`src/rtl/hazard_detection_unit.sv`:
```
// rtl/hazard_detection_unit.sv - decode-stage load-use and branch-operand hazard controller
// Also drives the IF/ID flush and keeps the stall/flush event counters.
module hazard_detection_unit #(
  parameter int CNT_WIDTH = 32
) (
  input  logic                 clk,
  input  logic                 reset,
  input  logic                 ID_EX_MemRead,
  input  logic                 ID_EX_RegWrite,
  input  logic [4:0]           ID_EX_RegisterDst,
  input  logic                 EX_MEM_MemRead,
  input  logic [4:0]           EX_MEM_RegisterRd,
  input  logic [4:0]           IF_ID_RegisterRs,
  input  logic [4:0]           IF_ID_RegisterRt,
  input  logic                 beq,
  input  logic                 bne,
  input  logic                 jump,
  input  logic                 branch_taken,
  output logic                 PCWrite,
  output logic                 IF_ID_Write,
  output logic                 ID_EX_Bubble,
  output logic                 IF_ID_Flush,
  output logic [CNT_WIDTH-1:0] stall_count,
  output logic [CNT_WIDTH-1:0] flush_count
);

  typedef enum logic {RUN, HOLD1} state_t;

  state_t state;
  logic   br;
  logic   match_ex;
  logic   match_mem;
  logic   h_lu;
  logic   h_ba;
  logic   h_bl2;
  logic   h_bl1;
  logic   stall_core;
  logic   stall;
  logic   flush;

  localparam logic [CNT_WIDTH-1:0] CNT_ONE = {{(CNT_WIDTH-1){1'b0}}, 1'b1};

  // Register $0 is hardwired, so a producer targeting it never blocks the ID stage.
  function automatic logic reg_match(input logic [4:0] r, input logic [4:0] rs,
                                     input logic [4:0] rt);
    return (r != 5'd0) && ((r == rs) || (r == rt));
  endfunction

  always_comb begin
    br        = beq | bne;
    match_ex  = reg_match(ID_EX_RegisterDst, IF_ID_RegisterRs, IF_ID_RegisterRt);
    match_mem = reg_match(EX_MEM_RegisterRd, IF_ID_RegisterRs, IF_ID_RegisterRt);
    h_lu      = ID_EX_MemRead && match_ex && !br;
    h_ba      = br && ID_EX_RegWrite && !ID_EX_MemRead && match_ex;
    h_bl2     = br && ID_EX_MemRead && match_ex;
    h_bl1     = br && EX_MEM_MemRead && match_mem;
    stall_core = (state == HOLD1) || h_lu || h_ba || h_bl2 || h_bl1;
    // Reset masks everything so the pipeline free-runs while it is held.
    stall     = !reset && stall_core;
    flush     = !reset && !stall_core && ((br && branch_taken) || jump);
  end

  assign PCWrite      = !stall;
  assign IF_ID_Write  = !stall;
  assign ID_EX_Bubble = stall;
  assign IF_ID_Flush  = flush;

  always_ff @(posedge clk) begin
    if (reset) begin
      state       <= RUN;
      stall_count <= '0;
      flush_count <= '0;
    end else begin
      // HOLD1 supplies the second stall cycle of a branch waiting on a load in EX.
      state <= (state == RUN && h_bl2) ? HOLD1 : RUN;
      if (stall) stall_count <= stall_count + CNT_ONE;
      if (flush) flush_count <= flush_count + CNT_ONE;
    end
  end

endmodule

```
`config.mk`:
```
export PLATFORM = ihp-sg13g2
export DESIGN_NAME = hazard_detection_unit
export DESIGN_NICKNAME = d
export VERILOG_FILES = /design/src/rtl/hazard_detection_unit.sv
export SDC_FILE = /design/constraint.sdc
export NUM_CORES = 1
export LEC_CHECK = 0
export ABC_CLOCK_PERIOD_IN_PS = 1900
export CAP_MARGIN = 25
export CORE_MARGIN = 35
export CORE_UTILIZATION = 60
export DETAILED_ROUTE_END_ITERATION = 8
export DONT_BUFFER_PORTS = 1
export PLACE_DENSITY = 0.88
export SYNTH_ARGS = -nofsm -noshare
export SYNTH_HDL_FRONTEND = slang
export SYNTH_SLANG_ARGS = --single-unit
```
`constraint.sdc`:
```
create_clock -name clk -period 1.9 [get_ports clk]
set_input_delay 0.095 -clock clk [delete_from_list [all_inputs] [get_ports clk]]
set_output_delay 0.095 -clock clk [all_outputs]
set_load 0.005 [all_outputs]
```
After elaboration in Yosys (flattened, before gate mapping)
Cells that the tools add are included.
{"block": "op_classes", "add_sub_neg": 2, "multipliers": 0, "div_mod_pow": 0, "magnitude_cmp": 0, "n_eq_ne": 4, "n_shift": 0, "n_mux": 1, "n_bitwise": 2, "n_reduce_logical": 30}
{"op": "adder 32 x 1 -> 32 bit (second input constant)", "count": 2}
{"op": "== test 5 bit", "count": 4}
{"op": "logical AND 1 bit", "count": 16}
{"op": "nonzero test 5 bit", "count": 2}
{"op": "logical OR 1 bit", "count": 7}
{"op": "zero test 1 bit", "count": 5}
{"op": "two-way mux 1 bit", "count": 1}
{"op": "inverter 1 bit", "count": 1}
{"op": "OR 1 bit", "count": 1}
{"block": "totals", "ff_bits": 65, "latchBits": 0, "ramBits": 0, "romBits": 0, "inputBits": 29, "output_inout_bits": 68, "memories": 0}

Depth between registers and ports, before layout
Gate-level depths: netlist of the first run.
{"block": "logic_depth", "ltp_word": 12, "depth_mapped": 11, "depth_no_buf": 7}

Worst setup path after synthesis of the first run
No wires, ideal clock.
{"block": "synth_path", "path_type": "reg2reg", "from": "register flush_count[2]", "to": "register flush_count[31]", "setup_time_ns": 0.122, "arrival_ns": 1.435, "setup_slack_ns": 0.343, "stages_incl_launch_ff": 9, "period_less_slack_ns": 1.557, "cell_sequence": "dfrbpq_1 -> and4_2 -> and4_2 -> nand3_1 -> buf_4 -> or4_1 -> or4_2 -> nor3_2 -> mux2_1"}
{"block": "synth_between", "elab_chain_cells": 1}
{"element": "start: declaration", "line_no": "24", "text": "output logic [CNT_WIDTH-1:0] flush_count"}
{"element": "start signal: assignment", "line_no": "77", "text": "if (flush) flush_count <= flush_count + CNT_ONE;"}
{"element": "adder 32 x 1 -> 32 bit", "line_no": "77"}
No other way between the ends.
A chain may end at the register's enable or synchronous reset.

Worst setup path in the final report of the first run
{"block": "layout_path", "from": "register stall_count[5]", "to": "register stall_count[22]"}
{"block": "layout_between", "elab_chain_cells": 1}
{"element": "start: declaration", "line_no": "23", "text": "output logic [CNT_WIDTH-1:0] stall_count,"}
{"element": "start signal: assignment", "line_no": "76", "text": "if (stall) stall_count <= stall_count + CNT_ONE;"}
{"element": "adder 32 x 1 -> 32 bit", "line_no": "76"}
No other way between the ends.

==> results of run 1 <==
-- through the flow --
| stage | instance area (um^2) | power (W) | hold WS, ns |
|---|---|---|---|
| 6_report | 7942 | 0.003062 | 0.2083 |
| 3_5_place_dp | 7332 | 0.001988 | 0.1893 |
| 2_1_floorplan | 7450 | 0.001982 | 0.1827 |
| 3_3_place_gp | 7332 | 0.001984 | 0.1889 |
| 4_1_cts | 7855 | 0.003070 | 0.1915 |
| 5_1_grt | 7942 | 0.003158 | 0.2147 |
-- per-layer routing --
metal	wire, um	part of all wire [%]	vias to the layer above
Metal5	0	0	-
Metal4	457	3.1	0
Metal3	5935	40	105
Metal2	8536	57	1465
Metal1	-	-	1694
-- state kept, by name, summed over array words and instances (netlist names) --
signal,flops
flush_count,32
stall_count,32
state,1
-- logic make-up (layout without fill, tap and decap cells) --
kind of cell           after synthesis  count (layout)  synth area share, %
AO/OA/AOI/OAI                       60              60                8.077
XOR/XNOR                            54              54                11.22
buffers and inverters               57              98                6.364
flip-flops                          65              65                45.58
multiplexers                         5               5                1.299
other                                1              65               0.1039
AND/OR/NAND/NOR                    198             198                27.35
-- path summary, 6_finish.rpt --
kind                                       end  slack (ns)  depth (start not counted)
hold reg to reg   flush_count[20]$_SDFFE_PP0P_        0.35                          2
setup reg to reg  stall_count[22]$_SDFFE_PP0P_        0.19                          8
hold / removal                state$_SDFF_PP0_        0.21                          2
setup / recovery  stall_count[22]$_SDFFE_PP0P_        0.19                          8
-- synth_stat cells --
cell type         n  area (um^2)
sg13g2_tiehi      1        7.258
sg13g2_nor3_1    21        190.5
sg13g2_buf_4      7        101.6
sg13g2_nor2_1    48        348.4
sg13g2_nor4_1    17        185.1
sg13g2_and4_1     6        87.09
sg13g2_a22oi_1    2        21.70
sg13g2_nor4_2     2        43.55
sg13g2_mux2_1     5        90.72
sg13g2_or2_2      1        10.89
sg13g2_xor2_1    18        261.3
sg13g2_nand3b_1   4        50.80
sg13g2_nand2b_1   1        9.072
sg13g2_or3_2      1        14.52
sg13g2_or3_1     15        190.5
sg13g2_nor2b_1    9        81.65
sg13g2_nand4_1   14        152.4
sg13g2_a21oi_1   24        217.7
sg13g2_dfrbpq_1  65         3184
sg13g2_and2_1     7        63.50
sg13g2_a221oi_1   2        29.03
sg13g2_o21ai_1   31        281.2
sg13g2_buf_2      8        72.58
sg13g2_or4_1      1        14.52
sg13g2_and4_2     2        32.66
sg13g2_or2_1      5        45.36
sg13g2_xnor2_1   36        522.5
sg13g2_nand3_1   16        145.2
sg13g2_nor3_2     3        48.99
sg13g2_inv_1     28        152.4
sg13g2_a21oi_2    1        14.52
sg13g2_nand2_1   23        166.9
sg13g2_buf_8      1        23.59
sg13g2_and3_1     1        12.70
sg13g2_buf_1     13        94.35
sg13g2_or4_2      1        16.33
-- area by class of cell --
class                   instances  area [um^2]  area share, %
inverters                      28        152.4          1.919
clock inverters                15        81.65          1.028
flip-flops and latches         65         3184          40.10
clock buffers                  17        391.9          4.935
multi-input cells             317         3349          42.18
tie cells                      65        471.7          5.940
repair buffers                 38        310.3          3.907
-- power breakdown --
part           switching [W]  total [W]  internal (W)
Combinational      0.0000776   0.000120     0.0000425
Sequential         0.0000106    0.00187       0.00186
Clock               0.000411    0.00107      0.000657
-- cells in the final DEF, fill, tap and decap left out, drive strengths merged, types with 3 or more instances in the layout --
cell	synthesis	final
dfrbpq	65	65
tiehi	1	65
buf	29	52
nor2	48	48
inv	28	43
xnor2	36	36
o21ai	31	31
a21oi	25	25
nor3	24	24
nand2	23	23
nor4	19	19
xor2	18	18
nand3	16	16
or3	16	16
nand4	14	14
nor2b	9	9
and4	8	8
and2	7	7
or2	6	6
mux2	5	5
nand3b	4	4
dlygate4sd3	0	3
==> results.md, run 1 <==
Timing:
- The worst slew margin relative to its limit is between 80% and 90%.
- The hold violation count in the final report is 0.
- Across all setup checks in the final design, the least slack found is around 0.19 ns.
- The minimum period implied by the final worst setup slack is around 1.7 ns.
- Setup repair after global routing left no endpoint under its margin.
- The number of pins exceeding their max-slew limit in the final report is 0.
- Setup total negative slack on the finished layout was measured at 0 ns.
- The final setup violation count is 0.
- For the pin with the worst max-slew slack, the measured transition is around 0.39 ns.
- The ratio of final minimum period to clock period is between 80% and 90%.
- Timing would allow up to 585.6 MHz.
- On the final layout, the worst clock skew is 0.004560 ns.
- The number of max-fanout violations in the final report was 1.

Critical path:
- On the critical path, the stage with the largest delay is an instance of sg13g2_dfrbpq_1.
- At the worst endpoint, the required time is 2.10 ns.
- The arrival time reported for the critical path endpoint is about 1.9 ns.
- The start-to-end type of the worst setup path is reg2reg.
- The startpoint of the most critical register-to-register path is stall_count[5]$_SDFFE_PP0P_.
- On the worst path, the slowest cell contributes a delay of roughly 0.26 ns.
- The critical path capture point type is a register.
- The family of cells with the greatest summed delay on the critical path is simple AND/OR/NAND/NOR gates.
- The number of buffers and inverters on the critical path is 1.
- Traced cell by cell, the critical path runs through and4_1 -> and2_1 -> nand4_1 -> nor2_1 -> o21ai_1 -> buf_1 -> or3_1 -> a21oi_1.
- The startpoint of the most critical setup path is stall_count[5]$_SDFFE_PP0P_.
- The maximum fanout count along the critical path is 8.
- STA classifies the critical path startpoint as a register.

Power and ir drop:
- The highest ir drop seen on vdd is between 3 and 4 mV.
- In this run the power density over the cells is a little under 400 mW/mm^2.
- For this design the static power due to leakage is approximately 230 nW.

Floorplanning:
- For this configuration, the core starts out at a cell density of between 60% and 70%.
- The die is about 180 um wide.
- The height of the chip is 177.9 um.
- The area of the die is 0.03165 mm^2.
- The tap cell instance count is 0.
- 97 I/O pins were placed.
- After floorplanning, the core was divided into 27 placement rows.
- The core area is 0.01097 mm^2.

Global routing:
- The maximum number of pins on one net before global-route repair is 70.
- Summed over all layers, the global routing overflow is 0.
- The number of global-route vias before repair is between 3,000 and 4,000.
- The global routing stage identified its most utilized layer as Metal2.
- In the global route stage, Metal4 resource usage came out at less than 1%.
- The first global-routing pass estimated around 23,000 um of wire.
- The initial antenna violation count was 0.
- Global routing consumed, on the Metal3 layer, under 10% of the routing resources.
- The Metal2 layer usage reported by global route is 16.72%.
- For this run, the total global-route usage over all layers was measured as 6.323%.

Finish:
- The number of antenna cells inserted is 0.
- Cells with a size suffix above 1 make up approximately 6% of the layout.
- The layout overhead on the synthesized area is 13.69%.
- The post-route core utilization is between 70 and 80%.
- The number of fill cells is 479.
- The net count of the finished layout is around 560.
- The post-layout instance count excluding filler cells is between 500 and 600.

Flow run:
- The tool flagged a number of max-cap violations equal to 0.

Worst hold path:
- The worst hold path begins at reset.
- The worst hold path belongs to the class in2reg.

Drt:
- For this block, the initial DRC count from the detailed router was 188.
- The routed wire length is approximately 15,000 um.
- The detailed-route vias per instance is 5.989.
- The final route contains around 3,300 vias.
- After detailed routing, the average wire length per cell comes to approximately 27 um.
- Before antenna repair, the detailed router went through 4 iterations.
- In this run the remaining antenna-violating nets after routing total 0.
- The final routed DRC violation total is 0.

Yosys:
- For this run, the number of Yosys warnings is 1.
- The cell area after synthesis is approximately 0.0070 mm^2.
- The post-synthesis sequential area ratio is a little under half.
- The post-synthesis cell type count is 36.
- The cell count after synthesis came out at 440.
- The post-synthesis area per instance is about 16 um^2.
- The flip-flop and latch count after synthesis is between 60 and 70.

CTS:
- In this run the number of H-tree levels came out at 4.
- The count of buffers added by post-CTS timing repair for setup is 0.
- Counting along the longest clock path gives a buffer depth of 2.
- The clock buffer count from CTS is 17.
- The root buffer selected by CTS is sg13g2_buf_4.
- The count of cells resized by post-cts repair is 0.
- The clock tree from TritonCTS is built.
- The insertion delay to the later sink of the worst-skew pair is 0.33 ns.
- The number of clock sinks seen by CTS is 65.
- The post-cts hold buffer count is 3.
- Clock-pin slew was measured on the worst setup and hold paths at 0.03 ns.

Place:
- The last weighted congestion value of the routability-driven placer is around 0.53.
- Before CTS, the worst setup slack after placement is approximately 0.24 ns.
- The number of placed instances, taps included, is ~500.
- In this run the tool buffered the top-level ports with 0 buffer cells.
- The sum of net half-perimeters after detailed placement is roughly 11,000 um.

Status:
- The flow ran to the end, but the final reports show violations.
- The final reports fail on fanout limit.
Power figures use the tool's default switching activity.
==> run 2: changes to the inputs <==
- ABC_AREA: default -> 1
==> run 2 against run 1 <==
Against the previous run:
- the run ends with hold timing, fanout limit unresolved
- critical endpoint is now flush_count[30]$_SDFFE_PP0P_
- highest routed layer unchanged
- cell count rose by 8.3%
- cell area up 2.8%
- power down 0.68%
- critical path depth up 8
- worst hold slack worse by 0.39 ns
- core utilization up 8.5 points
- largest power group unchanged
- setup slack got worse by 0.18 ns
- sequential cell count is the same
- clock skew hardly changed
- synthesized cell count is 1.8% lower
==> results.md, run 2 <==
Timing:
- Setup violations remaining at the end of the flow were counted as 0.
- The worst slack on hold paths is -0.1782 ns.
- The ratio of final minimum period to clock period is between 90 and 100%.
- The number of max-fanout violations in the final report is 1.
- The worst setup skew after layout is roughly 0.0046 ns.
- Setup slack closes at 0.01388 ns.
- The worst pin sits at a relative slew slack of about nine tenths.
- The transition at the pin with the smallest max-transition slack is roughly 0.21 ns.
- Setup repair after global routing could not meet its margin everywhere.
- The minimum period implied by the final worst setup slack is 1.886 ns.
- The hold violation count in the final report is 22.
- Based on the critical path, the design can be clocked at up to ~530 MHz.
- The number of pins exceeding their max-slew limit in the final report came to 0.

Finish:
- The post-layout instance count excluding filler cells is slightly below 600.
- In the final design database the tool counted just over 600 nets.
- The number of antenna cells inserted is 0.
- The largest registers in the layout are flush_count (32), stall_count (32), state (1).
- For this run, the share of the core covered by cells in the final layout is approximately four fifths.
- The post-route netlist has around 12% of its cells at a drive strength greater than 1.
- The layout overhead on the synthesized area is 28.37%.
- The top cell types in the final layout, fill and taps aside, are sg13g2_nor2_1, sg13g2_inv_1, sg13g2_tiehi.
- The most common cell after layout, fill and taps aside is sg13g2_nor2_1.
- The number of fill cells is around 390.

Power and ir drop:
- The cell leakage power is between 150 and 200 nW.
- The highest ir drop seen on vdd is ~3.2 mV.
- The total power per unit cell area is about 370 mW/mm^2.

Drt:
- After detailed routing, the average wire length per cell comes to around 27 um.
- After detailed routing, the total wire length is between 15,000 and 20,000 um.
- The via total after detailed routing is ~3,400.
- The Metal3 wire length is about 6000 um.
- The total routed wire length on the Metal2 layer is just over 9000 um.
- The pre-antenna-repair detailed-routing pass consisted of 5 iterations.
- The number of nets with antenna violations after routing is 0.
- Using the TritonRoute via totals, the vias-per-cell ratio works out to a little under 6.
- The routed design uses about 630 um of Metal4 wire.
- The number of DRC markers in iteration 0 is 230.
- In the routed design, unresolved DRC markers number 0.

Critical path:
- The largest incremental delay on the critical path is 0.21 ns.
- The arrival time reported for the critical path endpoint is about 2.1 ns.
- The capture point of the critical path is flush_count[30]$_SDFFE_PP0P_.
- The nature of the critical path startpoint is a register.
- The startpoint identified for the worst register-to-register timing path is flush_count[2]$_SDFFE_PP0P_.
- For flop-to-flop paths, the worst setup slack is between 0.01 and 0.015 ns.
- Measured in cells, the most critical reg-to-reg path has a length of 16.
- The startpoint of the most critical setup path is flush_count[2]$_SDFFE_PP0P_.
- The start-to-end type of the worst setup path is reg2reg.
- The required time at the worst-slack endpoint is between 2 and 2.5 ns.
- The worst register-to-register path ends at flush_count[30]$_SDFFE_PP0P_.
- The critical path capture point type is a register.
- The maximum fanout count along the critical path is 3.
- On the critical path, the stage with the largest delay is an instance of sg13g2_dfrbpq_2.
- Walking the worst path, the cells encountered are nand3_1 -> buf_1 -> nor4_2 -> inv_1 -> nor4_2 -> nand2_1 -> inv_1 -> nand3_1 -> nor3_2 -> nand2_1 -> nor2b_2 -> nand2_2 -> buf_1 -> inv_2 -> nor2_2 -> nor3_2.

Yosys:
- The number of warnings issued by yosys is 1.
- Counting flops and latches in the post-synthesis netlist gives 65.
- The post-synthesis cell type count is 28.
- Among all flip-flop cells after synthesis, the most frequent one is sg13g2_dfrbpq_1.
- Of all cell types, the one taking the most synthesized area is sg13g2_dfrbpq_1.
- The gate count of the mapped netlist is about 430.
- The share of Yosys cell area claimed by the top area cell type is about half.
- Each instance of the synthesized netlist takes up on average about 15 um^2.
- Counting instances in the post-synthesis netlist gives the leading cell types as sg13g2_nor2_1, sg13g2_dfrbpq_1, sg13g2_inv_1, sg13g2_nor3_1, sg13g2_nand2_1.
- After synthesis, the cell types taking the most area are sg13g2_dfrbpq_1, sg13g2_nor2_1, sg13g2_nor3_1.
- The cell area after synthesis is 0.006358 mm^2.
- The post-synthesis sequential area ratio is 50.09%.
- By instance count, the leading cell after synthesis is sg13g2_nor2_1.

CTS:
- The number of clock sinks seen by CTS is between 60 and 70.
- The number of hold buffers added after CTS was 35.
- The H-tree generated during clock tree synthesis spans 4 levels.
- After clock tree synthesis, the clock-pin slew on the worst setup and hold paths is 0.03 ns.
- No sink is reached through more buffers than the 2 on the longest clock path.
- The clock buffer count from CTS is 17.
- TritonCTS built the clock tree.
- The root buffer selected by CTS is sg13g2_buf_4.
- At the later pin of the worst-skew pair, clock insertion delay measures about 0.33 ns.

Status:
- The final reports fail on hold timing, fanout limit.
- The flow ran to the end, but the final reports show violations.

Global routing:
- The total routing resource utilization after global routing is 6.813%.
- The initial antenna violation count is 0.
- The first global-routing pass estimated approximately 23,000 um of wire.
- The total global routing overflow is 0.
- Entering global routing, the biggest net connects 57 pins.
- The number of global-route vias before repair is between 3,000 and 4,000.

Floorplanning:
- The initial utilization of the core area, before any placement, comes to 62.98%.
- The floorplan step defined a core boundary enclosing 0.01010 mm^2.
- The cell row count is 26.
- The die is 172.9 um tall.
- The width of the die is between 150 and 200 um.
- The area of the die is 0.02991 mm^2.
- For this floorplan the total number of well-tap instances is 0.
- The number of ports placed on the die boundary is 97.

Flow run:
- The count of max-cap constraint violations is 0.

Worst hold path:
- The worst hold path class is in2reg.
- The worst hold path begins at reset.

Place:
- Buffers placed on the I/O ports in this run total 0.
- At the placement stage, the worst setup path has a slack of -0.001001 ns.
- Once detailed placement completed, the half-perimeter wirelength came to about 11,000 um.
- Including well taps, the total number of placed cells is ~500.
- The last weighted congestion value of the routability-driven placer is between 0.5 and 0.6.
## run 2: changes by cell type in the layout (fill, tap and decap cells not counted), sizes merged, moves of 26 or more
| cell | before | now |
|---|---|---|
| nor3 | 24 | 56 |
| inv | 43 | 73 |
| nor2 | 48 | 77 |
| dlygate4sd3 | 3 | 33 |
| nand2 | 23 | 52 |
| xnor2 | 36 | 10 |
## run 2: worst max-delay path: cells and delay by family (launching register included)
kind	cells	cell delay [ns]
simple gates	11	1.19
buf+inv	5	0.35
flops	1	0.21
## run 2: per-stage QoR
stage          total power (W)  setup TNS [ns]  instance area [um^2]  hold slack (ns)
2_1_floorplan         0.001959               0                  6822           0.2384
3_3_place_gp          0.001966               0                  6866           0.1833
3_5_place_dp          0.001969       -0.001001                  6866           0.1803
4_1_cts               0.003034               0                  7918          -0.1720
5_1_grt               0.003119         -0.7966                  8161          -0.1863
6_report              0.003042               0                  8161          -0.1782
## run 2: area by class of cell
type | instances | area, um^2 | share of cell area (%)
inverter | 58 | 328.4 | 4.024
timing repair buffer | 70 | 812.9 | 9.960
tie | 65 | 471.7 | 5.780
sequential | 65 | 3193 | 39.13
clock buffer | 17 | 391.9 | 4.802
multi-input combinational | 300 | 2881 | 35.30
clock inverter | 15 | 81.65 | 1.000
## run 2: what timing repair did
item / in CTS / in global routing
pin swaps: 1 / 19
hold endpoints to repair: 54 / 21
gates resized for setup: 0 / 28
endpoints found under the setup margin: 2 / 24
setup buffers: 1 / 21
## run 2: logic make-up after synthesis
logic type | count (synthesis) | synth area share (%)
simple gates | 257 | 35.64
compound gates | 23 | 3.482
xor+xnor | 20 | 4.566
buf+inv | 66 | 6.107
flops | 65 | 50.09
other cells | 1 | 0.1142
## run 2: worst min-delay path by stage
stage | endpoint | slack [ns] | depth (start not counted)
after floorplan | state$_SDFF_PP0_ | 0.24 | 2
after global placement | stall_count[23]$_SDFFE_PP0P_ | 0.18 | 1
after detailed placement | stall_count[23]$_SDFFE_PP0P_ | 0.18 | 1
after CTS | stall_count[22]$_SDFFE_PP0P_ | -0.17 | 1
after global routing | stall_count[22]$_SDFFE_PP0P_ | -0.19 | 1
final | stall_count[22]$_SDFFE_PP0P_ | -0.18 | 1
## run 2: power by group
| part | internal [W] | switching, W |
|---|---|---|
| Clock | 0.000657 | 0.000418 |
| Combinational | 0.0000394 | 0.0000650 |
| Sequential | 0.00186 | 0.00000241 |
## run 2: routing by layer
metal / vias up / share of wire [%] / GRT usage, %
Metal5: - / 0 / 0
Metal1: 1700 / - / -
Metal3: 125 / 38 / 9.221
Metal2: 1580 / 58 / 19.10
Metal4: 0 / 4.0 / 0
